### config.mk
export PLATFORM = asap7
export DESIGN_NAME = tlb_ctrl
export DESIGN_NICKNAME = d
export VERILOG_FILES = /design/src/rtl/tlb_pkg.sv /design/src/rtl/tlb_rr_arb.sv /design/src/rtl/tlb_ctrl.sv
export SDC_FILE = /design/constraint.sdc
export NUM_CORES = 1
export LEC_CHECK = 0
export BUFFER_PORTS_ARGS = -buffer_cell BUFx3_ASAP7_75t_R
export CORE_MARGIN = 3
export CORE_UTILIZATION = 25
export CORNER = WC
export DETAILED_ROUTE_END_ITERATION = 7
export PLACE_DENSITY = 0.5
export SLEW_MARGIN = 25
export SYNTH_ARGS = -nofsm -noshare
export SYNTH_HDL_FRONTEND = slang
export SYNTH_SLANG_ARGS = --single-unit
### constraint.sdc
# times in ps, capacitances in fF
create_clock -name clk -period 510 [get_ports clk]
set_input_delay 102 -clock clk [delete_from_list [all_inputs] [get_ports clk]]
set_output_delay 102 -clock clk [all_outputs]
set_load 2 [all_outputs]
### src/rtl/tlb_pkg.sv
// tlb_pkg: shared constants, FSM state encoding and captured-request record
// for the TLB lookup/refill controller.
package tlb_pkg;

  localparam int ADDR_W    = 64;
  localparam int PCID_W    = 12;
  localparam int WAYS      = 8;
  localparam int WAY_IDX_W = 3;

  typedef enum logic [2:0] {
    IDLE,
    LOOKUP,
    WALK_REQ,
    WALK_WAIT,
    FILL,
    RESP
  } state_t;

  typedef struct packed {
    logic [ADDR_W-1:0] va;
    logic [PCID_W-1:0] pcid;
    logic              id;
  } req_t;

  // True when more than one bit of a hit vector is set.
  function automatic logic multi_hit(input logic [WAYS-1:0] v);
    return (v & (v - 1'b1)) != '0;
  endfunction

endpackage

### src/rtl/tlb_rr_arb.sv
// tlb_rr_arb: two-port round-robin arbiter.
//   valid   - per-port request valid
//   rr_last - port granted most recently; the other port wins a tie
//   enable  - when low no grant is issued
//   grant   - one-hot grant, or zero
module tlb_rr_arb (
  input  logic [1:0] valid,
  input  logic       rr_last,
  input  logic       enable,
  output logic [1:0] grant
);

  always_comb begin
    grant = 2'b00;
    if (enable) begin
      if (valid == 2'b11) grant = rr_last ? 2'b01 : 2'b10;
      else                grant = valid;
    end
  end

endmodule

### src/rtl/tlb_ctrl.sv
// tlb_ctrl: lookup/refill controller for the 8-way TLB array.
// Arbitrates the fetch (port 0) and load/store (port 1) requesters onto the
// single lookup port, walks the page table on a miss, fills a round-robin
// victim way and returns a one-cycle response. Flushes are taken in IDLE only.
// Ports:
//   clk, rst_n                       - clock, async active-low reset
//   req_valid/req_ready/req_va/pcid  - per-port translation requests
//   rsp_valid/rsp_id/rsp_pa/fault    - one-cycle response pulse
//   flush_valid/all/pcid, flush_ready- flush request handshake
//   tlb_lookup_*, tlb_hit, tlb_pa    - TLB lookup port (hit 1 cycle later)
//   tlb_wr_*                         - TLB fill port
//   tlb_flush*                       - TLB flush strobe and qualifiers
//   ptw_req_*, ptw_resp_*            - page-table walker interface
//
// state     | meaning
// IDLE      | accept flush (priority) or arbitrate a request
// LOOKUP    | tlb_hit/tlb_pa valid; classify hit, multi-hit or miss
// WALK_REQ  | ptw_req_valid held until ptw_req_ready
// WALK_WAIT | waiting for walker result
// FILL      | one-cycle write into victim way
// RESP      | load response registers; rsp_valid pulses next cycle
module tlb_ctrl
  import tlb_pkg::*;
(
  input  logic                  clk,
  input  logic                  rst_n,
  input  logic [1:0]            req_valid,
  output logic [1:0]            req_ready,
  input  logic [2*ADDR_W-1:0]   req_va,
  input  logic [2*PCID_W-1:0]   req_pcid,
  output logic                  rsp_valid,
  output logic                  rsp_id,
  output logic [ADDR_W-1:0]     rsp_pa,
  output logic                  rsp_fault,
  input  logic                  flush_valid,
  input  logic                  flush_all,
  input  logic [PCID_W-1:0]     flush_pcid,
  output logic                  flush_ready,
  output logic [ADDR_W-1:0]     tlb_lookup_va,
  output logic [PCID_W-1:0]     tlb_lookup_pcid,
  input  logic [WAYS-1:0]       tlb_hit,
  input  logic [ADDR_W-1:0]     tlb_pa,
  output logic                  tlb_wr_en,
  output logic [WAYS-1:0]       tlb_wr_way,
  output logic [ADDR_W-1:0]     tlb_wr_va,
  output logic [PCID_W-1:0]     tlb_wr_pcid,
  output logic [ADDR_W-1:0]     tlb_wr_pa,
  output logic                  tlb_flush,
  output logic                  tlb_flush_all,
  output logic [PCID_W-1:0]     tlb_flush_pcid,
  output logic                  ptw_req_valid,
  input  logic                  ptw_req_ready,
  output logic [ADDR_W-1:0]     ptw_req_va,
  output logic [PCID_W-1:0]     ptw_req_pcid,
  input  logic                  ptw_resp_valid,
  input  logic [ADDR_W-1:0]     ptw_resp_pa,
  input  logic                  ptw_resp_fault
);

  state_t                 state;
  req_t                   cur;
  logic [WAY_IDX_W-1:0]   victim;
  logic                   rr_last;
  logic [ADDR_W-1:0]      res_pa;
  logic                   res_fault;
  logic [1:0]             grant;
  logic                   idle;
  logic [ADDR_W-1:0]      sel_va;
  logic [PCID_W-1:0]      sel_pcid;

  assign idle = (state == IDLE);

  tlb_rr_arb u_arb (
    .valid   (req_valid),
    .rr_last (rr_last),
    .enable  (idle && !flush_valid),
    .grant   (grant)
  );

  assign req_ready = grant;
  assign sel_va    = grant[1] ? req_va[ADDR_W +: ADDR_W]   : req_va[0 +: ADDR_W];
  assign sel_pcid  = grant[1] ? req_pcid[PCID_W +: PCID_W] : req_pcid[0 +: PCID_W];

  // The lookup is presented in the accept cycle so tlb_hit is ready in LOOKUP.
  assign tlb_lookup_va   = idle ? ((|grant) ? sel_va   : '0) : cur.va;
  assign tlb_lookup_pcid = idle ? ((|grant) ? sel_pcid : '0) : cur.pcid;

  assign flush_ready    = idle && flush_valid;
  assign tlb_flush      = flush_ready;
  assign tlb_flush_all  = flush_ready && flush_all;
  assign tlb_flush_pcid = flush_ready ? flush_pcid : '0;

  assign ptw_req_valid = (state == WALK_REQ);
  assign ptw_req_va    = cur.va;
  assign ptw_req_pcid  = cur.pcid;

  assign tlb_wr_en   = (state == FILL);
  assign tlb_wr_way  = tlb_wr_en ? (WAYS'(1) << victim) : '0;
  assign tlb_wr_va   = cur.va;
  assign tlb_wr_pcid = cur.pcid;
  assign tlb_wr_pa   = res_pa;

  always_ff @(posedge clk or negedge rst_n) begin
    if (!rst_n) begin
      state     <= IDLE;
      cur       <= '0;
      victim    <= '0;
      rr_last   <= 1'b1;
      res_pa    <= '0;
      res_fault <= 1'b0;
      rsp_valid <= 1'b0;
      rsp_id    <= 1'b0;
      rsp_pa    <= '0;
      rsp_fault <= 1'b0;
    end else begin
      rsp_valid <= 1'b0;
      case (state)
        IDLE: begin
          if (|grant) begin
            cur     <= '{va: sel_va, pcid: sel_pcid, id: grant[1]};
            rr_last <= grant[1];
            state   <= LOOKUP;
          end
        end
        LOOKUP: begin
          if (tlb_hit == '0) begin
            state <= WALK_REQ;
          end else if (multi_hit(tlb_hit)) begin
            res_pa    <= '0;
            res_fault <= 1'b1;
            state     <= RESP;
          end else begin
            res_pa    <= tlb_pa;
            res_fault <= 1'b0;
            state     <= RESP;
          end
        end
        WALK_REQ: begin
          if (ptw_req_ready) state <= WALK_WAIT;
        end
        WALK_WAIT: begin
          if (ptw_resp_valid) begin
            if (ptw_resp_fault) begin
              res_pa    <= '0;
              res_fault <= 1'b1;
              state     <= RESP;
            end else begin
              res_pa    <= ptw_resp_pa;
              res_fault <= 1'b0;
              state     <= FILL;
            end
          end
        end
        FILL: begin
          victim <= victim + 1'b1;
          state  <= RESP;
        end
        RESP: begin
          rsp_valid <= 1'b1;
          rsp_id    <= cur.id;
          rsp_pa    <= res_pa;
          rsp_fault <= res_fault;
          state     <= IDLE;
        end
        default: state <= IDLE;
      endcase
    end
  end

endmodule

# After elaboration in Yosys (flattened, before gate mapping)
# Cells that the tools add are included.
# totals
regBits	216
latch_bits	0
ramBits	0
romBits	0
input_bits	309
mem_count	0
# classes
addsub	2
multipliers	0
n_div	0
magnitude_cmp	0
eq_ne	10
shift	1
muxes	28
n_bitwise	1
n_reduce_logical	12
# op_table
op	count
two-way mux 64 bit	7
case mux 64 bit (2 select lines)	1
two-way mux 12 bit	4
case mux 3 bit (5 select lines)	1
two-way mux 3 bit	4
AND 8 bit	1
zero test 8 bit	1
two-way mux 8 bit	1
nonzero test 8 bit	1
<< shifter 1 x 3 -> 8 bit (first input constant)	1
subtractor 8 x 1 -> 8 bit (second input constant)	1
equality test 3 x 2 -> 1 bit (second input constant)	2
equality test 3 bit (second input constant)	2
two-way mux 1 bit	6
two-way mux 2 bit	3
AND reduction 3 bit	2
inequality test 2 x 1 -> 1 bit (second input constant)	2
inequality test 2 bit (second input constant)	2
adder 3 x 1 -> 3 bit (second input constant)	1
equality test 3 x 1 -> 1 bit (second input constant)	1
logical AND 1 bit	3
zero test 3 bit	1
equality test 2 bit (second input constant)	1
case mux 1 bit (2 select lines)	1
4 further kinds	4

# Depth between registers and ports, before layout
# Gate-level depths: netlist of the first run.
# logic_depth
ltp_word	6
mapped_depth	8

# Cells and area by module
# A second synthesis of the first run with hierarchy kept.
# unflattened
hier_cells	1561
hier_area_um2	198.507
# by_module_without_submodules
module	n_inst	cells_per_inst	area_each_um2	seq_area_each_um2
tlb_ctrl	1	1556	198.026	81.881
tlb_rr_arb	1	5	0.481	0.000

# Least setup slack after synthesis of the first run
# OpenSTA, ideal clock, no wires.
# synth_timing
path_kind	input to output
start	in req_valid[1]
end	out tlb_lookup_va[35]
arrival_ps	394.4
slack_ps	13.6
path_stages	7
path_buffers	3
path_cell_list	BUFx2 -> AO21x1 -> BUFx2 -> BUFx2 -> AND3x1 -> OA21x2 -> AO21x1
# synth_between
elab_chain_cells	6
# synth_rtl
element	line_no	rtl
from (decl)	tlb_ctrl.sv:27	input logic [1:0] req_valid,
equality test 2 bit	tlb_rr_arb.sv:16	if (valid == 2'b11) grant = rr_last ? 2'b01 : 2'b10;
two-way mux 2 bit *	tlb_rr_arb.sv:16	
two-way mux 2 bit *	tlb_rr_arb.sv:15	if (enable) begin
two-way mux 64 bit or OR reduction 2 bit (tied branches)	tlb_ctrl.sv:81, tlb_ctrl.sv:85	
two-way mux 64 bit * (2 in series)	tlb_ctrl.sv:85	assign tlb_lookup_va = idle ? ((|grant) ? sel_va : '0) : cur.va;
to (decl)	tlb_ctrl.sv:39	output logic [ADDR_W-1:0] tlb_lookup_va,
# Every way passes the cells marked *; elsewhere a longest branch is shown, timed or not.

# Final worst setup path of the first run
# layout_timing
start	reg rr_last
end	out tlb_lookup_va[39]
# layout_between
elab_chain_cells	6
# layout_rtl
element	line_no	rtl
from (decl)	tlb_ctrl.sv:63	logic rr_last;
from (signal assigned)	tlb_ctrl.sv:121	rr_last <= grant[1];
two-way mux 2 bit * (2 in series)	tlb_rr_arb.sv:16	
two-way mux 2 bit *	tlb_rr_arb.sv:15	
two-way mux 64 bit or OR reduction 2 bit (tied branches)	tlb_ctrl.sv:81, tlb_ctrl.sv:85	
two-way mux 64 bit * (2 in series)	tlb_ctrl.sv:85	
# Marked as above.

==> results_dict.tcl, run 1 <==
set metrics [dict create \
    max_freq_mhz 1650 \
    status "complete, but fails checks" \
    min_period_ps 607 \
    die_area_um2 1100 \
    clk_pin_slew_worst_paths_ps 22 \
    cp.arrival_ps 505 \
    cp-end-kind "output pin" \
    avgSynthCellArea_um2 0.126 \
    failed_checks "setup timing" \
    relSlewSlack_pct 46.7 \
    ys.flop_type "DFFASRHQNx1" \
    wirelength_mm 8.48 \
    drive_gt1_share_pct 51.0 \
    cts.path.max_buffers 3 \
    crit_top_cell "BUFx3" \
    cts_tree "done" \
    core_area_um2 726 \
    final_nets 2585 \
    startpoint_type "flop" \
    insertion_delay_ps 121 \
    grt_pass1_vias 15006 \
    fin_tns_setup_ps -6733 \
    slowest_delay_ps 91 \
    rows 99 \
    fp.dieW_um 33.2 \
    setup_viol 86 \
    grt_pass1_wl_mm 11.4 \
    synth_seq_cells 216 \
    cp_max_fo 14 \
    htreeDepth 1 \
    stdcell_count 2534 \
    wire_per_inst_um 3.35 \
    max_slew.worst_pin.slew_ps 171 \
    crit_chain "BUFx3 > AOI21x1 > BUFx6f > BUFx10 > AND2x2 > OA21x2 > AO21x1 > BUFx3" \
    dp_hpwl_mm 6.95 \
    syn_inst 1467 \
    grt_util_all_layers_pct 8.62 \
    clockRootBuffer "BUFx8" \
    rsz0062_at_grt "true" \
    synthToLayoutAreaGrowth_pct 42.8 \
    cts.sinks 216 \
    drt_iter0_drc 371 \
    fill_cells 3647 \
    maxSlewViolCount 0 \
    maxCapViolations 0 \
    io-pin-count 695 \
    route.detailed.drc 0 \
    hold_viol_final 0 \
    cts_buffers 16 \
    synth_cell_type_count 29 \
    synthArstFlopShare_pct 100 \
    synth_area_um2 185 \
    critPathSlowestCell "DFFASRHQNx1" \
    postRouteAntennaNets 0 \
    period_share_pct 119 \
    start_util_pct 25.5 \
    io_buffers 694 \
    overflow 0 \
    synth_warnings 1 \
    gp_congestion 0.582 \
    die_h_um 33.2 \
    hold_path_class "input port to asynchronous set/reset pin" \
    yosysSeqAreaShare_pct 44.2 \
    peakVddDrop_uv 4640 \
    power_w 0.00249 \
    antenna_cells 0 \
    dp.cells 2471 \
    vias_per_cell 6.68 \
    hold_slack_ps 7.50 \
    fin_ws_ps -96.9 \
    grt_max_degree 67 \
    final_util_pct 36.4 \
    first_pass_iters 4 \
    power.density_nw_per_um2 9430 \
    critPathRequiredTime_ps 408 \
    vias 16917 \
    critical_path_class "flop to output pin" \
    fin_skew_ps 9.22 \
    p_leak_nw 3370 \
]
==> worst paths after layout <==
| kind | from | to | slack (ps) | cells past startpoint |
|---|---|---|---|---|
| worst max register to register | state[1] | res_fault | 13 | 9 |
| worst min register to register | res_fault | res_fault | 87 | 1 |
| max in group asynchronous | rst_n | ptw_req_va[47] | 324 | 3 |
| min in group clk | ptw_resp_valid | state[2] | 24 | 2 |
| worst max-delay path | rr_last | tlb_lookup_va[39] | -97 | 8 |
| worst min-delay path | rst_n | ptw_req_va[28] | 7 | 2 |
==> worst max-delay path: cells and delay by family, from the launching register on <==
family | cells | cell delay (ps)
DFF | 1 | 91
AOI/OAI and AO/OA | 3 | 97
and+or+nand+nor | 1 | 37
buffers and inverters | 4 | 146
==> cell usage in the layout, fill, tap and decap left out, types with 2 or more instances in the layout <==
cell         netlist  layout
BUFx16f            0      14
INVx3              0       2
DFFASRHQNx1      216     216
AOI21x1            3       3
TIEHIx1            1     216
AND3x1           165     162
BUFx12f            0       6
BUFx10             0       6
OR4x1              2       2
AO21x1           158     157
OA21x2           145     145
BUFx8              0       6
AO221x1           66      66
INVx1            219     217
OR3x1              3       3
AND2x4             0       3
BUFx6f             4      27
AND4x1             4       4
XNOR2x2            3       3
BUFx5              0       7
BUFx2            245      78
BUFx3              5     712
NAND2x1           68      68
AND2x2           145     142
AND3x2             0       2
==> cell type report <==
| cell class | count | area, um2 | share of cell area, % |
|---|---|---|---|
| timing repair buffer | 834 | 75.1 | 28.4 |
| tie | 216 | 9.45 | 3.57 |
| inverter | 219 | 9.62 | 3.64 |
| multi-input combinational | 773 | 74.8 | 28.3 |
| clock inverter | 4 | 0.379 | 0.143 |
| sequential | 216 | 81.9 | 30.9 |
| clock buffer | 24 | 6.23 | 2.35 |
| tap | 248 | 7.23 | 2.73 |
==> kinds of logic after synthesis <==
| group | share of synthesized area (%) |
|---|---|
| AO/OA/AOI/OAI | 21.4 |
| XOR/XNOR | 0.260 |
| buffers and inverters | 15.6 |
| flip-flops | 44.2 |
| other | 0.0236 |
| AND/OR/NAND/NOR | 18.5 |
==> routing by layer <==
metal	routed length, um	vias up	global-route usage (%)
M5	759	16	4.57
M7	0	-	0
M4	1760	360	8.65
M2	2920	9139	17.4
M6	1	0	0
M3	3040	1364	12.9
M1	-	6038	-
==> sequential cells by signal, indices dropped and copies added, names as in the netlist <==
name	cells
cur	1
ptw_req_pcid	12
ptw_req_va	64
res_fault	1
rr_last	1
rsp_fault	1
rsp_id	1
rsp_pa	64
rsp_valid	1
state	3
tlb_wr_pa	64
victim	3
==> synthesized netlist by cell type, types with 2 or more instances <==
library cell    n  area share, %
BUFx3           5           0.24
AND4x1          4           0.22
INVx1         219            5.2
OR3x1           3           0.14
BUFx4f          4           0.25
XNOR2x2         3           0.26
AO21x1        158            7.5
AO221x1        66            5.2
AND3x1        165            7.8
DFFASRHQNx1   216             44
AOI21x1         3           0.19
OR4x1           2           0.11
AND2x2        145            6.8
NAND2x1        68            3.2
OA21x2        145            8.0
BUFx6f          4           0.31
BUFx2         245            9.6
==> timing repair <==
action | CTS | global route
setup buffers | 5 | 30
gates resized for setup | 29 | 44
hold endpoints to repair | 56 | 0
cloned | 0 | 4
hold buffers | 1 | 0
setup endpoints to repair | 102 | 87
pin swaps | 14 | 40
==> metrics by stage <==
stage / setup WS (ps) / area, um2
6_report: -96.9 / 265
2_1_floorplan: 13.6 / 195
3_5_place_dp: -22.9 / 253
3_3_place_gp: -16.7 / 253
4_1_cts: -108 / 261
5_1_grt: -118 / 265
==> report_power, final <==
| group | switching, W | total [W] | leakage, nW | internal (W) |
|---|---|---|---|---|
| clock | 0.000152 | 0.000354 | 139 | 0.000202 |
| sequential | 0.0000465 | 0.000594 | 469 | 0.000547 |
| combinational | 0.000793 | 0.00155 | 2760 | 0.000751 |
No activity file was read; power rests on OpenSTA's default activity.
==> inputs of run 2 (changes only) <==
--- a/config.mk
+++ b/config.mk
@@ -11,6 +11,7 @@
 export CORNER = WC
 export DETAILED_ROUTE_END_ITERATION = 7
 export PLACE_DENSITY = 0.5
+export SKIP_CTS_REPAIR_TIMING = 1
 export SLEW_MARGIN = 25
 export SYNTH_ARGS = -nofsm -noshare
 export SYNTH_HDL_FRONTEND = slang
==> run 2 against run 1 <==
  * First-iteration DRC count decreased by 3.0%
  * Register-to-register slack improved by 15 ps
  * Non-clock buffer count decreased by 15
  * Combinational power about the same
  * Worst setup slack got worse by 5.7 ps
  * Total power about the same
  * Routed wire length increased by 0.22%
  * Die area unchanged
  * The run still ends with setup timing unresolved
  * Sequential power about the same
  * Clock power about the same
==> results_dict.tcl, run 2 (same netlist as run 1, synthesis figures left out) <==
set metrics [dict create \
    layout_commonest_cell "BUFx3" \
    first_pass_iters 4 \
    power.share.clock_pct 14.2 \
    cp.arrival_ps 511 \
    fin_ws_ps -103 \
    peakVddDrop_uv 4630 \
    cts_buffers 16 \
    hold_path_class "input port to asynchronous set/reset pin" \
    relSlewSlack_pct 45.8 \
    postRouteAntennaNets 0 \
    htreeDepth 1 \
    rows 99 \
    place_area_um2 253 \
    drive_gt1_share_pct 50.7 \
    pwr-share-comb_pct 62.0 \
    maxSlewViolCount 0 \
    grt_util_all_layers_pct 8.61 \
    grt_pass1_vias 14997 \
    design_area_um2 263 \
    stdcell_count 2520 \
    die_area_um2 1100 \
    synthToLayoutAreaGrowth_pct 42.2 \
    start_util_pct 25.5 \
    route.detailed.drc 0 \
    max_slew.worst_pin.slew_ps 174 \
    hold_viol_final 0 \
    power_w 0.00249 \
    critPathRequiredTime_ps 408 \
    io_buffers 694 \
    power_frac_seq_pct 23.8 \
    antenna_cells 0 \
    setup_viol 86 \
    cts.path.max_buffers 3 \
    final_nets 2571 \
    wl_m2_mm 2.90 \
    max_freq_mhz 1630 \
    fin_skew_ps 9.35 \
    sw_frac_of_total_pct 39.8 \
    final_cell_mix "BUFx3 (710), INVx1 (217), DFFASRHQNx1 (216), TIEHIx1 (216), AND3x1 (162)" \
    cp_max_fo 13 \
    clockRootBuffer "BUFx8" \
    fp.dieW_um 33.2 \
    min_period_ps 613 \
    overflow 0 \
    critical_path_class "flop to output pin" \
    clk_pin_slew_worst_paths_ps 23 \
    wl_m3_mm 3.05 \
    io-pin-count 695 \
    failed_checks "setup timing" \
    insertion_delay_ps 121 \
    vias_per_cell 6.73 \
    p_int_w 0.00150 \
    die_h_um 33.2 \
    wirelength_mm 8.50 \
    cp-end-kind "output pin" \
    cts.sinks 216 \
    startpoint_type "flop" \
    dp.cells 2471 \
    wire_per_inst_um 3.37 \
    drt_iter0_drc 360 \
    power.density_nw_per_um2 9470 \
    p_sw_w 0.000993 \
    dp_hpwl_mm 6.95 \
    grt_pass1_wl_mm 11.3 \
    dr_wl_m4_mm 1.78 \
    maxCapViolations 0 \
    highest_layer "M6" \
    status "complete, but fails checks" \
    cts_tree "done" \
    vias 16969 \
    gp_congestion 0.582 \
    grt_max_degree 67 \
    core_area_um2 726 \
    p_leak_nw 3330 \
    rsz0062_at_grt "true" \
    period_share_pct 120 \
]
run 2: changes by cell type in the layout (fill, tap and decap cells not counted), sizes merged:
| cell | delta |
|---|---|
| BUF | -15 |
| AO21 | +1 |
run 2: layout make-up:
class / count / area [um2]
timing repair buffer: 819 / 73.7
multi-input combinational: 774 / 75.0
clock buffer: 24 / 6.23
tap: 248 / 7.23
clock inverter: 4 / 0.379
fill: 3640 / 463
tie: 216 / 9.45
sequential: 216 / 81.9
inverter: 219 / 9.64
run 2: through the flow:
stage	utilization, %	setup WS, ps	TNS [ps]	hold slack (ps)
finish	36.3	-103	-7064	6.64
global route	36.3	-122	-8918	7.71
CTS	35.7	-127	-9718	-19.1
detailed placement	34.8	-22.9	-857	87.5
global placement	34.8	-16.7	-483	86.2
floorplan	-	13.6	0	59.2
run 2: worst paths after layout:
kind / start / end / slack, ps / cells after the start
min in group clk: ptw_resp_valid / state[2] / 24 / 2
worst min register to register: res_fault / res_fault / 87 / 1
worst max-delay path: rr_last / tlb_lookup_va[40] / -103 / 7
worst min-delay path: rst_n / ptw_req_va[28] / 7 / 2
worst max register to register: state[0] / tlb_wr_pa[56] / 28 / 7
max in group asynchronous: rst_n / ptw_req_va[47] / 325 / 3
run 2: power by group through the flow:
stage	Combinational (W)	Sequential, W	Clock [W]
after floorplan	0.000985	0.000597	0
after global placement	0.00153	0.000601	0
after detailed placement	0.00152	0.000601	0
after CTS	0.00153	0.000595	0.000362
after global routing	0.00164	0.000600	0.000375
final	0.00155	0.000595	0.000354
run 2: layer usage:
metal	global-route usage [%]	vias up
M7	0	-
M6	0	0
M5	4.58	16
M4	8.64	359
M3	12.9	1417
M2	17.4	9165
M1	-	6012
run 2: worst max-delay path, cell delays in order (launching register included):
cell         delay, ps
DFFASRHQNx1        103
BUFx3               42
AO21x2              57
BUFx12f             39
AND3x1              29
OA21x2              43
AO21x1              35
BUFx3               33
